## config.mk

```make
export PLATFORM = ihp-sg13g2
export DESIGN_NAME = alu_arbiter_seq
export DESIGN_NICKNAME = d
export VERILOG_FILES = /design/src/rtl/alu_arbiter_seq.sv
export SDC_FILE = /design/constraint.sdc
export NUM_CORES = 1
export LEC_CHECK = 0
export BUFFER_PORTS_ARGS = -buffer_cell sg13g2_buf_2
export CAP_MARGIN = 20
export CORE_MARGIN = 30
export CORE_UTILIZATION = 47
export CTS_BUF_LIST = sg13g2_buf_8 sg13g2_buf_16
export DETAILED_ROUTE_END_ITERATION = 7
export PLACE_DENSITY_LB_ADDON = 0.08
export SLEW_MARGIN = 10
export SYNTH_ARGS = -nofsm -noshare
export SYNTH_HDL_FRONTEND = slang
export SYNTH_SLANG_ARGS = --single-unit
```

## constraint.sdc

```tcl
create_clock -name clk -period 1.4 [get_ports clk]
set_input_delay 0.21 -clock clk [delete_from_list [all_inputs] [get_ports clk]]
set_output_delay 0.21 -clock clk [all_outputs]
set_load 0.005 [all_outputs]
```

## src/rtl/alu_arbiter_seq.sv

```systemverilog
// Round-robin sequencer that shares one combinational ALU between two requesters.
// Operands are registered, held for ALU_LAT cycles, and the result is returned with Z/N flags.
//
//  state   | meaning
//  --------+------------------------------------------------------------
//  S_IDLE  | arbitrate; combinational ready to at most one requester
//  S_ISSUE | operand regs drive the ALU; settle counter counts down
//  S_RESP  | registered result presented until the consumer takes it
module alu_arbiter_seq #(
   parameter int unsigned ALU_LAT = 1,
   parameter int unsigned W       = 16
) (
   input  logic         clk,
   input  logic         rst_n,

   input  logic         req0_valid,
   output logic         req0_ready,
   input  logic [W-1:0] req0_a,
   input  logic [W-1:0] req0_b,
   input  logic [2:0]   req0_mode,

   input  logic         req1_valid,
   output logic         req1_ready,
   input  logic [W-1:0] req1_a,
   input  logic [W-1:0] req1_b,
   input  logic [2:0]   req1_mode,

   output logic [W-1:0] alu_in1,
   output logic [W-1:0] alu_in2,
   output logic [2:0]   alu_mode,
   input  logic [W-1:0] alu_out,

   output logic         rsp_valid,
   input  logic         rsp_ready,
   output logic         rsp_id,
   output logic [W-1:0] rsp_data,
   output logic         rsp_zero,
   output logic         rsp_neg
);

   localparam logic [3:0] LAT_LOAD = 4'(ALU_LAT - 1);

   typedef enum logic [1:0] {
      S_IDLE  = 2'd0,
      S_ISSUE = 2'd1,
      S_RESP  = 2'd2
   } state_t;

   state_t         state_q, state_d;
   logic           prio_q, prio_d;
   logic [W-1:0]   op_a_q, op_a_d;
   logic [W-1:0]   op_b_q, op_b_d;
   logic [2:0]     op_mode_q, op_mode_d;
   logic           op_id_q, op_id_d;
   logic [3:0]     cnt_q, cnt_d;
   logic           rsp_valid_q, rsp_valid_d;
   logic           rsp_id_q, rsp_id_d;
   logic [W-1:0]   rsp_data_q, rsp_data_d;
   logic           rsp_zero_q, rsp_zero_d;
   logic           rsp_neg_q, rsp_neg_d;
   logic           grant0, grant1;

   always_comb begin
      state_d     = state_q;
      prio_d      = prio_q;
      op_a_d      = op_a_q;
      op_b_d      = op_b_q;
      op_mode_d   = op_mode_q;
      op_id_d     = op_id_q;
      cnt_d       = cnt_q;
      rsp_valid_d = rsp_valid_q;
      rsp_id_d    = rsp_id_q;
      rsp_data_d  = rsp_data_q;
      rsp_zero_d  = rsp_zero_q;
      rsp_neg_d   = rsp_neg_q;
      grant0      = 1'b0;
      grant1      = 1'b0;

      case (state_q)
         S_IDLE: begin
            // prio_q == 0 favours req0; the loser of a tie wins the next tie
            grant0 = req0_valid && (!prio_q || !req1_valid);
            grant1 = req1_valid && ( prio_q || !req0_valid);
            if (grant0 || grant1) begin
               op_a_d    = grant1 ? req1_a    : req0_a;
               op_b_d    = grant1 ? req1_b    : req0_b;
               op_mode_d = grant1 ? req1_mode : req0_mode;
               op_id_d   = grant1;
               prio_d    = ~grant1;
               cnt_d     = LAT_LOAD;
               state_d   = S_ISSUE;
            end
         end
         S_ISSUE: begin
            if (cnt_q == 4'd0) begin
               rsp_data_d  = alu_out;
               rsp_zero_d  = (alu_out == '0);
               rsp_neg_d   = alu_out[W-1];
               rsp_id_d    = op_id_q;
               rsp_valid_d = 1'b1;
               state_d     = S_RESP;
            end else begin
               cnt_d = cnt_q - 4'd1;
            end
         end
         S_RESP: begin
            if (rsp_ready) begin
               rsp_valid_d = 1'b0;
               state_d     = S_IDLE;
            end
         end
         default: state_d = S_IDLE;
      endcase
   end

   always_ff @(posedge clk or negedge rst_n) begin
      if (!rst_n) begin
         state_q     <= S_IDLE;
         prio_q      <= 1'b0;
         op_a_q      <= '0;
         op_b_q      <= '0;
         op_mode_q   <= 3'd0;
         op_id_q     <= 1'b0;
         cnt_q       <= 4'd0;
         rsp_valid_q <= 1'b0;
         rsp_id_q    <= 1'b0;
         rsp_data_q  <= '0;
         rsp_zero_q  <= 1'b0;
         rsp_neg_q   <= 1'b0;
      end else begin
         state_q     <= state_d;
         prio_q      <= prio_d;
         op_a_q      <= op_a_d;
         op_b_q      <= op_b_d;
         op_mode_q   <= op_mode_d;
         op_id_q     <= op_id_d;
         cnt_q       <= cnt_d;
         rsp_valid_q <= rsp_valid_d;
         rsp_id_q    <= rsp_id_d;
         rsp_data_q  <= rsp_data_d;
         rsp_zero_q  <= rsp_zero_d;
         rsp_neg_q   <= rsp_neg_d;
      end
   end

   assign req0_ready = grant0;
   assign req1_ready = grant1;
   // Operand regs feed the ALU permanently; they only change on an accept edge
   assign alu_in1    = op_a_q;
   assign alu_in2    = op_b_q;
   assign alu_mode   = op_mode_q;
   assign rsp_valid  = rsp_valid_q;
   assign rsp_id     = rsp_id_q;
   assign rsp_data   = rsp_data_q;
   assign rsp_zero   = rsp_zero_q;
   assign rsp_neg    = rsp_neg_q;

endmodule

```

---- Word level (Yosys, flattened, before mapping) ----
Index checks and enable logic that the tools add are counted.
word-level totals
  register bits after elaboration ......... 63
  input port bits ......................... 91
  output and inout bits ................... 57
cells by class
  add/sub/neg operators ................... 1
  eq/ne operators ......................... 6
  muxes and demuxes ....................... 15
  bitwise operators ....................... 1
  reduce and logical (&&, ||, !) cells .... 18
operator list
  operator               number
  $mux W16               2
  $logic_not A16 Y1      1
  $reduce_and A3 Y1      3
  $mux W4                2
  $ne A2 B2 Y1 const B   4
  $pmux W4 S2            1
  $mux W2                3
  $pmux W2 S3            1
  $logic_not A4 Y1       1
  $mux W1                4
  $reduce_and A2 Y1      2
  $reduce_bool A2 Y1     2
  $sub A4 B1 Y4 const B  1
  $logic_not A1 Y1       3
  $logic_or A1 B1 Y1     3
  $mux W3                1
  $eq A2 B1 Y1 const B   1
  $eq A2 B2 Y1 const B   1
  $logic_and A1 B1 Y1    2
  $logic_not A2 Y1       1
  $pmux W1 S2            1
  $not A1 Y1             1

---- Logic depth before layout (Yosys ltp) ----
Gate-level depths: netlist of the first run.
  depth after elaboration ................. 6
  depth in mapped cells ................... 6
  gate-level depth less buffers ........... 4

---- Worst setup path before layout of the first run ----
Ideal clock, no wire load.
  path kind ............................... reg2reg
  from .................................... reg cnt_q[0]
  to ...................................... reg rsp_data_q[1] (netlist: rsp_data[1])
  data arrival time ....................... 0.899 ns
  required time ........................... 1.278 ns
  slack ................................... 0.379 ns
  cell stages (with the launch flop) ...... 7
  cell sequence ........................... dfrbpq_1 -> or3_2 -> nor3_2 -> and2_2 -> buf_8 -> buf_16 -> mux2_1
between the ends
  longest elaborated chain between the ends .. 2
RTL lines
  item                                RTL line  text
  start: declaration                  55        logic [3:0] cnt_q, cnt_d;
  start signal: assignment            137       cnt_q <= cnt_d;
  $logic_not A4 Y1                    95        if (cnt_q == 4'd0) begin
  $reduce_and A2 Y1 (no source line)  --
  end signal: assignment              140       rsp_data_q <= rsp_data_d;
  end: declaration                    58        logic [W-1:0] rsp_data_q, rsp_data_d;
No other way between the ends.
A chain may end at the register's enable or synchronous reset.

---- Worst setup path in the final report of the first run ----
  from .................................... reg state_q[1]
  to ...................................... out req1_ready
between the ends
  longest elaborated chain between the ends .. 2
RTL lines
  item                      RTL line  text
  start: declaration        49        state_t state_q, state_d;
  start signal: assignment  131       state_q <= state_d;
  $logic_not A2 Y1          79        case (state_q)
  $mux W1                   79
  end: declaration          23        output logic req1_ready,
No other way between the ends.

==> results of run 1 <==
[worst paths after layout]
kind / endpoint / depth (start not counted) / startpoint
worst max-delay path: req1_ready / 4 / state_q[1]
worst min-delay path: alu_in1[1] / 3 / req0_a[1]
worst max register to register: rsp_zero / 5 / cnt_q[0]
worst min register to register: alu_in1[10] / 2 / alu_in1[10]
max in group asynchronous: alu_in1[13] / 3 / rst_n
min in group asynchronous: alu_in1[5] / 1 / rst_n
[where the power goes]
| group | switching (mW) | internal [mW] |
|---|---|---|
| clock | 0.620 | 1.71 |
| combinational | 0.871 | 1.32 |
| sequential | 0.277 | 3.57 |
[final cells by class]
class | count | area, µm²
Clock buffer | 17 | 749
Timing Repair Buffer | 177 | 1560
Sequential cell | 62 | 3040
Fill cell | 483 | 3300
Multi-Input combinational cell | 140 | 1860
Inverter | 2 | 10.9
Clock inverter | 2 | 10.9
[tightest hold or removal path: stages]
cell,delay [ps]
buf_2,50
a22oi_1,40
nand2_1,30
[per-layer routing]
layer / global-route usage, % / wire (µm)
Metal3: 10.0 / 5540
Metal4: 0 / 92
Metal5: 0 / 0
Metal2: 16.5 / 7140
[flip-flops by register name, summed over array words and instances (netlist names)]
signal     cells
cnt_q          4
rsp_zero       1
rsp_id         1
rsp_valid      1
rsp_data      16
alu_in2       16
alu_in1       16
prio_q         1
alu_mode       3
state_q        2
op_id_q        1
[per-stage QoR]
step	total power [mW]	setup WS [ps]	instance area [µm²]	instances	hold WS [ps]
after floorplan	5.18	379	5070	218	268
after global placement	6.07	234	6470	381	269
after detailed placement	6.12	201	6470	381	275
after CTS	8.47	24.7	7230	400	98.2
after global routing	8.77	39.0	7230	400	103
final	8.37	138	7230	400	115
[logic make-up (layout without fill, tap and decap cells)]
family / after synthesis / in the layout / synth area share (%)
buffers and inverters: 16 / 198 / 3.50
AND/OR/NAND/NOR: 55 / 55 / 9.23
AO/OA/AOI/OAI: 23 / 23 / 4.89
multiplexers: 62 / 62 / 22.5
flip-flops: 62 / 62 / 59.9
[layout by cell type, fill, tap and decap left out, types with 2 or more instances in the layout]
cell type,synthesis,routed
nor4_1,4,4
buf_1,6,25
mux2_2,10,10
and3_1,2,2
nor2_1,5,4
a21o_1,4,4
or2_2,2,2
dfrbpq_1,62,62
mux2_1,52,52
buf_16,1,16
o21ai_1,4,4
nor3_1,2,2
a22oi_1,14,14
nand2_1,33,33
buf_2,6,152
inv_1,2,4
[repair_timing]
item / in CTS / in global routing
resized for setup: 0 / 1
endpoints found under the hold margin: 0 / 0
setup endpoints to repair: 0 / 1
==> impl_metrics.csv, run 1 <==
group,metric,value,unit
finish,syn_to_final_growth,42.5,%
clock_tree,clk_path_buf_depth,2,
synthesis,synth_ff_type,"dfrbpq_1",
routing,num_vias,2189,
synthesis,syn_nets,309,
global_routing,grt_pass1_vias,2389,
finish,nets,491,
floorplanning,io_pins,148,
timing,drv_fanout,1,
routing,via_per_inst,5.47,
floorplanning,die_w,164,µm
floorplanning,core,10500,µm²
routing,firstDrtPassIters,4,
worst_setup_path,worstPathCellList,"nor2_2, and3_1, buf_1, buf_2",
timing,max_freq,792,MHz
worst_setup_path,cp.required,1190,ps
worst_setup_path,max_stage_delay,220,ps
clock_tree,cts_setup_buffers,0,
synthesis,synth.ff_latch_count,62,
worst_setup_path,cp-end-kind,"primary output",
routing,wire_per_inst,31.9,µm
synthesis,ys_types,25,
timing,relSlewSlack,91.1,%
outcome,violations,"fanout limit",
clock_tree,cts_made_buffers,17,
worst_setup_path,path_buf_inv,2,
floorplanning,die_h,164,µm
worst_setup_path,rrSetupSlack,200,ps
worst_setup_path,critPathArrivalTime,1050,ps
global_routing,grt.overflow.total,0,
global_routing,grt_pass1_wl,18200,µm
global_routing,antenna_found_initial,0,
timing,finalCritPeriodShare,90.2,%
timing,setup_viol,0,
worst_setup_path,path_class,"reg -> out",
timing,drv_slew,0,
global_routing,grt_max_degree,17,
placed_design,portBuffers,147,
timing,tns,0,ps
synthesis,post-synth-top-count-cell,"dfrbpq_1",
clock_tree,root_buffer,"buf_8",
hold_path,hold_class,"in -> reg",
floorplanning,start_util,48.2,%
synthesis,synth_top_cells_by_area,"dfrbpq_1 60%, mux2_1 19%, nand2_1 4.7%",
synthesis,syn_inst,218,
clock_tree,hold_buffers,0,
synthesis,synth_warnings,1,
clock_tree,cts.sinks,62,
timing,tightest_slew,223,ps
timing,fin_crit,1260,ps
finish,diodes,0,
floorplanning,tapCellCount,0,
timing,fin_worst_skew,9.32,ps
clock_tree,clk_pin_slew,30,ps
placed_design,dpl.hpwl,10800,µm
synthesis,synth_area,5070,µm²
worst_setup_path,setup.worst_path.start_class,"flop",
synthesis,yosysTopAreaCellShare,59.9,%
placed_design,routabilityCongestion,0.578,
floorplanning,dieArea,26900,µm²
synthesis,yosysSeqAreaShare,59.9,%
timing,hold_violations,0,
clock_tree,cts_tree,"built",
worst_setup_path,cp_slowest_cell,"dfrbpq_1",
worst_setup_path,path_max_fanout,8,
synthesis,syn_area_per_cell,23.3,µm²
finish,drive_above_1_share,46.3,%
routing,drc,0,
outcome,status,"finished, violations left",
routing,wirelength,12800,µm
power_and_ir_drop,p_leak,273,nW
worst_setup_path,cp_top_family,"buffers and inverters",
job,cap_viol_max_count,0,
synthesis,synth_common_cells,"62 x dfrbpq_1, 52 x mux2_1, 33 x nand2_1",
routing,drt-initial-drc-count,63,
floorplanning,std_cell_rows,27,
timing,rsz0062_at_grt,"no",
routing,detail-route-antenna-nets,0,
synthesis,yosysTopAreaCell,"dfrbpq_1",
global_routing,grt_use_total,6.45,%
power_and_ir_drop,power_density,1160,nW/µm²
power_and_ir_drop,ir_drop,10.6,mV
clock_tree,clock_latency,290,ps
finish,final_util,68.7,%
clock_tree,cts.htree.levels,4,
(Power assumes the default switching activity.)
==> run 2: changes to the inputs <==
--- a/config.mk
+++ b/config.mk
@@ -5,10 +5,11 @@
 export SDC_FILE = /design/constraint.sdc
 export NUM_CORES = 1
 export LEC_CHECK = 0
+export ABC_AREA = 1
 export BUFFER_PORTS_ARGS = -buffer_cell sg13g2_buf_2
 export CAP_MARGIN = 20
 export CORE_MARGIN = 30
-export CORE_UTILIZATION = 47
+export CORE_UTILIZATION = 48
 export CTS_BUF_LIST = sg13g2_buf_8 sg13g2_buf_16
 export DETAILED_ROUTE_END_ITERATION = 7
 export PLACE_DENSITY_LB_ADDON = 0.08
==> run 2 against run 1 <==
- the run still ends with fanout limit unresolved
- power decreased by 2.1%
- fmax decreased by 2.8%
- clock power about the same
- core utilization increased by 1.5 points
- non-clock buffer count increased by 13
- die area increased by 1.2%
- first-iteration DRC count increased by 94%
- critical path depth increased by 1
- flip-flop and latch count unchanged
- synthesized cell count increased by 53%
- combinational power decreased by 7%
- wire length increased by 11%
- critical endpoint unchanged
- largest power group unchanged
==> impl_metrics.csv, run 2 <==
group,metric,value,unit
floorplanning,tapCellCount,0,
synthesis,synth_top_cells_by_area,"dfrbpq_1 57%, nand2_1 13%, a21oi_1 7.4%",
power_and_ir_drop,power.total,8.19,mW
synthesis,synth_warnings,1,
timing,fin_crit,1300,ps
worst_setup_path,cp_slowest_cell,"dfrbpq_1",
clock_tree,cts.sinks,62,
timing,drv_slew,0,
timing,drv_fanout,1,
timing,tightest_slew,253,ps
finish,final_cell_area,7490,µm²
routing,via_per_inst,5.29,
global_routing,grt_max_degree,17,
timing,hold_slack,90.6,ps
power_and_ir_drop,netSwitchingFraction,24.5,%
power_and_ir_drop,power.switching,2.00,mW
synthesis,post-synth-top-count-cell,"nand2_1",
finish,nets,616,
clock_tree,clk_path_buf_depth,2,
floorplanning,start_util,49.5,%
routing,drc,0,
power_and_ir_drop,p_int,6.18,mW
power_and_ir_drop,ir_drop,15.3,mV
timing,setup_viol,0,
job,cap_viol_max_count,0,
power_and_ir_drop,pwr-share-clk,28.6,%
global_routing,antenna_found_initial,0,
clock_tree,cts_tree,"built",
worst_setup_path,max_stage_delay,210,ps
finish,layout_commonest_cell,"buf_2",
placed_design,portBuffers,147,
finish,stdcell_count,525,
global_routing,grt_pass1_wl,20300,µm
finish,final_cell_mix,"152 x buf_2, 98 x nand2_1, 62 x dfrbpq_1",
floorplanning,io_pins,148,
clock_tree,cts_made_buffers,17,
finish,fillers,518,
outcome,violations,"fanout limit",
floorplanning,core,10700,µm²
timing,hold_violations,0,
placed_design,dpl.hpwl,11700,µm
floorplanning,die_w,165,µm
global_routing,grt_use_total,7.04,%
worst_setup_path,rrSetupSlack,160,ps
finish,final_util,70.1,%
synthesis,yosysTopAreaCellShare,57.5,%
finish,multi_input_area,1860,µm²
timing,setup_slack,101,ps
clock_tree,root_buffer,"buf_8",
routing,num_vias,2777,
placed_design,routabilityCongestion,0.577,
routing,firstDrtPassIters,4,
worst_setup_path,path_max_fanout,5,
floorplanning,die_h,165,µm
power_and_ir_drop,p_seq_share,46.5,%
finish,diodes,0,
timing,max_freq,770,MHz
global_routing,grt_pass1_vias,2905,
clock_tree,hold_buffers,0,
synthesis,synth_area,5280,µm²
clock_tree,clock_latency,290,ps
timing,rsz0062_at_grt,"no",
finish,drive_above_1_share,33.5,%
worst_setup_path,critPathArrivalTime,1090,ps
power_and_ir_drop,p_leak,259,nW
worst_setup_path,cp-end-kind,"primary output",
floorplanning,std_cell_rows,27,
worst_setup_path,worstPathCellList,"nor2_1, o21ai_1, nor2_2, buf_2, buf_2",
worst_setup_path,critPathMostFrequentCell,"buf_2",
synthesis,ys_types,17,
worst_setup_path,cp_top_family,"simple AND/OR/NAND/NOR gates",
placed_design,place_ws,171,ps
power_and_ir_drop,power_density,1090,nW/µm²
timing,fin_worst_skew,7.77,ps
routing,wire_per_inst,26.9,µm
routing,drt-initial-drc-count,122,
clock_tree,clk_pin_slew,30,ps
synthesis,syn_area_per_cell,15.8,µm²
finish,ff_latch_area,3040,µm²
synthesis,synth_ff_type,"dfrbpq_1",
worst_setup_path,setup.worst_path.start_class,"flop",
hold_path,hold_class,"in -> reg",
placed_design,placed_cells,503,
floorplanning,dieArea,27200,µm²
global_routing,grt.overflow.total,0,
routing,detail-route-antenna-nets,0,
synthesis,synth_common_cells,"98 x nand2_1, 62 x dfrbpq_1, 43 x a21oi_1",
synthesis,yosysSeqAreaShare,57.5,%
timing,finalCritPeriodShare,92.8,%
timing,tns,0,ps
placed_design,placed_cell_area,6710,µm²
clock_tree,cts.htree.levels,4,
synthesis,syn_inst,334,
worst_setup_path,path_buf_inv,2,
synthesis,synth.ff_latch_count,62,
timing,relSlewSlack,89.9,%
worst_setup_path,cp.required,1190,ps
worst_setup_path,path_class,"reg -> out",
finish,syn_to_final_growth,41.7,%
synthesis,yosysTopAreaCell,"dfrbpq_1",
power_and_ir_drop,p_comb_share,24.9,%
synthesis,syn_nets,425,
routing,wirelength,14100,µm
outcome,status,"finished, violations left",
clock_tree,cts_resized,0,
## run 2: final timing paths
check	from	endpoint	depth (start not counted)
max	state_q[1]	req1_ready	5
min	alu_out[4]	rsp_data[4]	3
max reg2reg	state_q[1]	alu_in1[6]	8
min reg2reg	rsp_data[14]	rsp_data[14]	2
max in group asynchronous	rst_n	rsp_data[6]	3
min in group asynchronous	rst_n	rsp_data[10]	1
## run 2: power by group through the flow
| stage | combinational (mW) | sequential [mW] | clock (mW) |
|---|---|---|---|
| finish | 2.04 | 3.81 | 2.34 |
| global route | 2.32 | 3.86 | 2.43 |
| CTS | 2.08 | 3.81 | 2.36 |
| detailed placement | 2.06 | 3.82 | 0 |
| global placement | 2.01 | 3.81 | 0 |
| floorplan | 1.09 | 3.80 | 0 |
## run 2: kinds of logic after synthesis
logic type | after synthesis | synth area share (%)
simple gates | 160 | 23.2
buf+inv | 45 | 7.38
xor+xnor | 1 | 0.275
compound gates | 66 | 11.6
flops | 62 | 57.5
## run 2: worst register-to-register path: stages, from the launching register on
cell and delay, ps:
dfrbpq_1 220, nor2_1 70, o21ai_1 120, buf_1 140, buf_1 120, buf_1 180
buf_1 130, nand2_1 70, nand3_1 50
## run 2: cell type report
type                       instances  area share (%)
inverter                          27            1.96
sequential                        62            40.6
clock inverter                     2           0.145
multi-input combinational        227            24.8
timing repair buffer             190            22.5
clock buffer                      17            10.0
## run 2: timing repair
| action | CTS | global route |
|---|---|---|
| setup endpoints to repair | 1 | 1 |
| pin swaps | 1 | 0 |
| setup buffers | 1 | 2 |
## run 2: routing by layer
| metal | track usage (%) | wire, µm |
|---|---|---|
| Metal2 | 18.3 | 7760 |
| Metal3 | 10.7 | 6240 |
| Metal4 | 0 | 140 |
| Metal5 | 0 | 0 |
==> run 3: changes to the inputs <==
--- a/config.mk
+++ b/config.mk
@@ -9,7 +9,7 @@
 export BUFFER_PORTS_ARGS = -buffer_cell sg13g2_buf_2
 export CAP_MARGIN = 20
 export CORE_MARGIN = 30
-export CORE_UTILIZATION = 48
+export CORE_UTILIZATION = 43
 export CTS_BUF_LIST = sg13g2_buf_8 sg13g2_buf_16
 export DETAILED_ROUTE_END_ITERATION = 7
 export PLACE_DENSITY_LB_ADDON = 0.08
==> constraint.sdc (replaced) <==
create_clock -name clk -period 1.1 [get_ports clk]
set_input_delay 0.165 -clock clk [delete_from_list [all_inputs] [get_ports clk]]
set_output_delay 0.165 -clock clk [all_outputs]
set_load 0.005 [all_outputs]
==> run 3 against run 2 <==
- the run ends with fanout limit, setup timing unresolved
- non-clock buffer count grew 7
- clock skew shrank 5.1 ps
- via count grew 0.25%
- flip-flop and latch count is the same
- wire length grew 1.1%
- critical path type unchanged
- largest cell class unchanged
- die area grew 7.3%
- core utilization shrank 6.9 points
- combinational power grew 36%
==> impl_metrics.csv, run 3 (synthesis gave the netlist of run 2 again) <==
group,metric,value,unit
outcome,status,"finished, violations left",
outcome,violations,"fanout limit, setup timing",
global_routing,grt_pass1_vias,2919,
routing,firstDrtPassIters,4,
power_and_ir_drop,ir_drop,25.2,mV
power_and_ir_drop,power_density,1380,nW/µm²
global_routing,grt_use_metal4,0,%
clock_tree,cts.htree.levels,4,
worst_setup_path,setup.worst_path.start_class,"flop",
placed_design,dpl.hpwl,11800,µm
worst_setup_path,path_max_fanout,4,
finish,final_util,63.2,%
worst_setup_path,worstPathCellList,"nor2_2, o21ai_1, buf_2, nor2_2, buf_8, buf_8",
global_routing,grt_max_degree,17,
routing,via_per_inst,5.23,
global_routing,grt.overflow.total,0,
floorplanning,dieArea,29200,µm²
worst_setup_path,critPathArrivalTime,950,ps
worst_setup_path,cp_top_family,"buffers and inverters",
timing,rsz0062_at_grt,"yes",
power_and_ir_drop,p_int,8.02,mW
floorplanning,std_cell_rows,29,
power_and_ir_drop,p_comb_share,26.2,%
placed_design,routabilityCongestion,0.549,
global_routing,antenna_found_initial,0,
floorplanning,start_util,43.7,%
clock_tree,cts_tree,"built",
power_and_ir_drop,netSwitchingFraction,24.0,%
timing,relSlewSlack,91.9,%
power_and_ir_drop,p_seq_share,45.6,%
timing,drv_slew,0,
hold_path,hold_class,"in -> reg",
clock_tree,clk_pin_slew,30,ps
timing,tightest_slew,202,ps
finish,syn_to_final_growth,44.8,%
routing,detail-route-antenna-nets,0,
worst_setup_path,cp_slowest_cell,"dfrbpq_2",
power_and_ir_drop,power.switching,2.53,mW
global_routing,grt_use_metal2,17.2,%
routing,num_vias,2784,
timing,fin_worst_skew,2.71,ps
floorplanning,die_w,171,µm
finish,final_cell_mix,"160 x buf_2, 98 x nand2_1, 60 x dfrbpq_1",
timing,drv_fanout,1,
power_and_ir_drop,pwr-share-clk,28.1,%
routing,wl_metal2,7770,µm
placed_design,placed_cells,507,
global_routing,grt_pass1_wl,20800,µm
timing,fin_crit,1120,ps
floorplanning,tapCellCount,0,
finish,drive_above_1_share,37.2,%
clock_tree,root_buffer,"buf_8",
global_routing,busiest_layer,"Metal2",
worst_setup_path,path_class,"reg -> out",
placed_design,place_ws,60.3,ps
global_routing,use_metal3,10.3,%
timing,setup_slack,-18.0,ps
power_and_ir_drop,power.total,10.6,mW
worst_setup_path,cp-end-kind,"primary output",
clock_tree,clk_path_buf_depth,2,
timing,finalCritPeriodShare,102,%
worst_setup_path,path_buf_inv,3,
floorplanning,io_pins,148,
floorplanning,die_h,171,µm
routing,drc,0,
clock_tree,cts.sinks,62,
timing,hold_slack,46.1,ps
floorplanning,core,12100,µm²
finish,layout_commonest_cell,"buf_2",
worst_setup_path,cp.required,940,ps
global_routing,grt_use_total,6.70,%
finish,diodes,0,
worst_setup_path,max_stage_delay,180,ps
clock_tree,clock_latency,290,ps
routing,wire_per_inst,26.9,µm
power_and_ir_drop,p_leak,336,nW
routing,metal4_length,161,µm
finish,nets,623,
timing,setup_viol,2,
timing,max_freq,894,MHz
placed_design,portBuffers,147,
routing,wl_metal3,6360,µm
timing,hold_violations,0,
routing,wirelength,14300,µm
job,cap_viol_max_count,0,
clock_tree,cts_made_buffers,17,
finish,stdcell_count,532,
routing,drt-initial-drc-count,120,
run 3: cell types whose count changed in the layout (fill, tap and decap cells not counted), sizes merged:
cell	before	now
buf	207	214
run 3: routing by layer:
layer / share of wire (%) / vias to the layer above
Metal3: 45 / 31
Metal1: - / 1516
Metal2: 54 / 1237
Metal5: 0 / -
Metal4: 1.1 / 0
run 3: power groups by stage:
stage	Clock [mW]	Sequential (mW)	Combinational, mW
after floorplan	0	4.83	1.39
after global placement	0	4.83	2.66
after detailed placement	0	4.84	2.71
after CTS	3.01	4.83	2.80
after global routing	3.10	4.89	3.16
final	2.97	4.82	2.77
run 3: layout make-up:
type	instances	area [µm²]
fill	636	4450
sequential	62	3040
multi-input combinational	227	1860
timing repair buffer	197	1840
clock buffer	17	749
inverter	27	151
clock inverter	2	10.9
run 3: what timing repair did:
action,CTS,global route
gates cloned,0,0
hold buffers,0,0
endpoints found under the setup margin,2,26
pin swaps,2,2
setup buffers,7,1
resized for setup,8,9
run 3: worst paths after layout:
kind | end | depth (start not counted) | from | slack, ps
max | req1_ready | 6 | state_q[1] | -20
min | rsp_data[9] | 3 | alu_out[9] | 50
max reg2reg | alu_in2[2] | 8 | state_q[0] | 70
min reg2reg | rsp_data[10] | 2 | rsp_data[10] | 290
max in group asynchronous | alu_in2[3] | 3 | rst_n | 610
min in group asynchronous | rsp_valid | 1 | rst_n | 110
run 3: through the flow:
stage                     instance area (µm²)  setup TNS (ps)
after global routing                     7650            -163
after CTS                                7620           -49.5
after detailed placement                 6780               0
after global placement                   6780               0
final                                    7650           -29.2
after floorplan                          5280               0
run 3: worst register-to-register path, stage by stage, from the launching register on:
cell      delay, ps
dfrbpq_2        190
nor2_2           30
o21ai_1          50
buf_2           130
buf_1           110
buf_2           140
buf_4           130
a21oi_1          40
a21oi_1          80
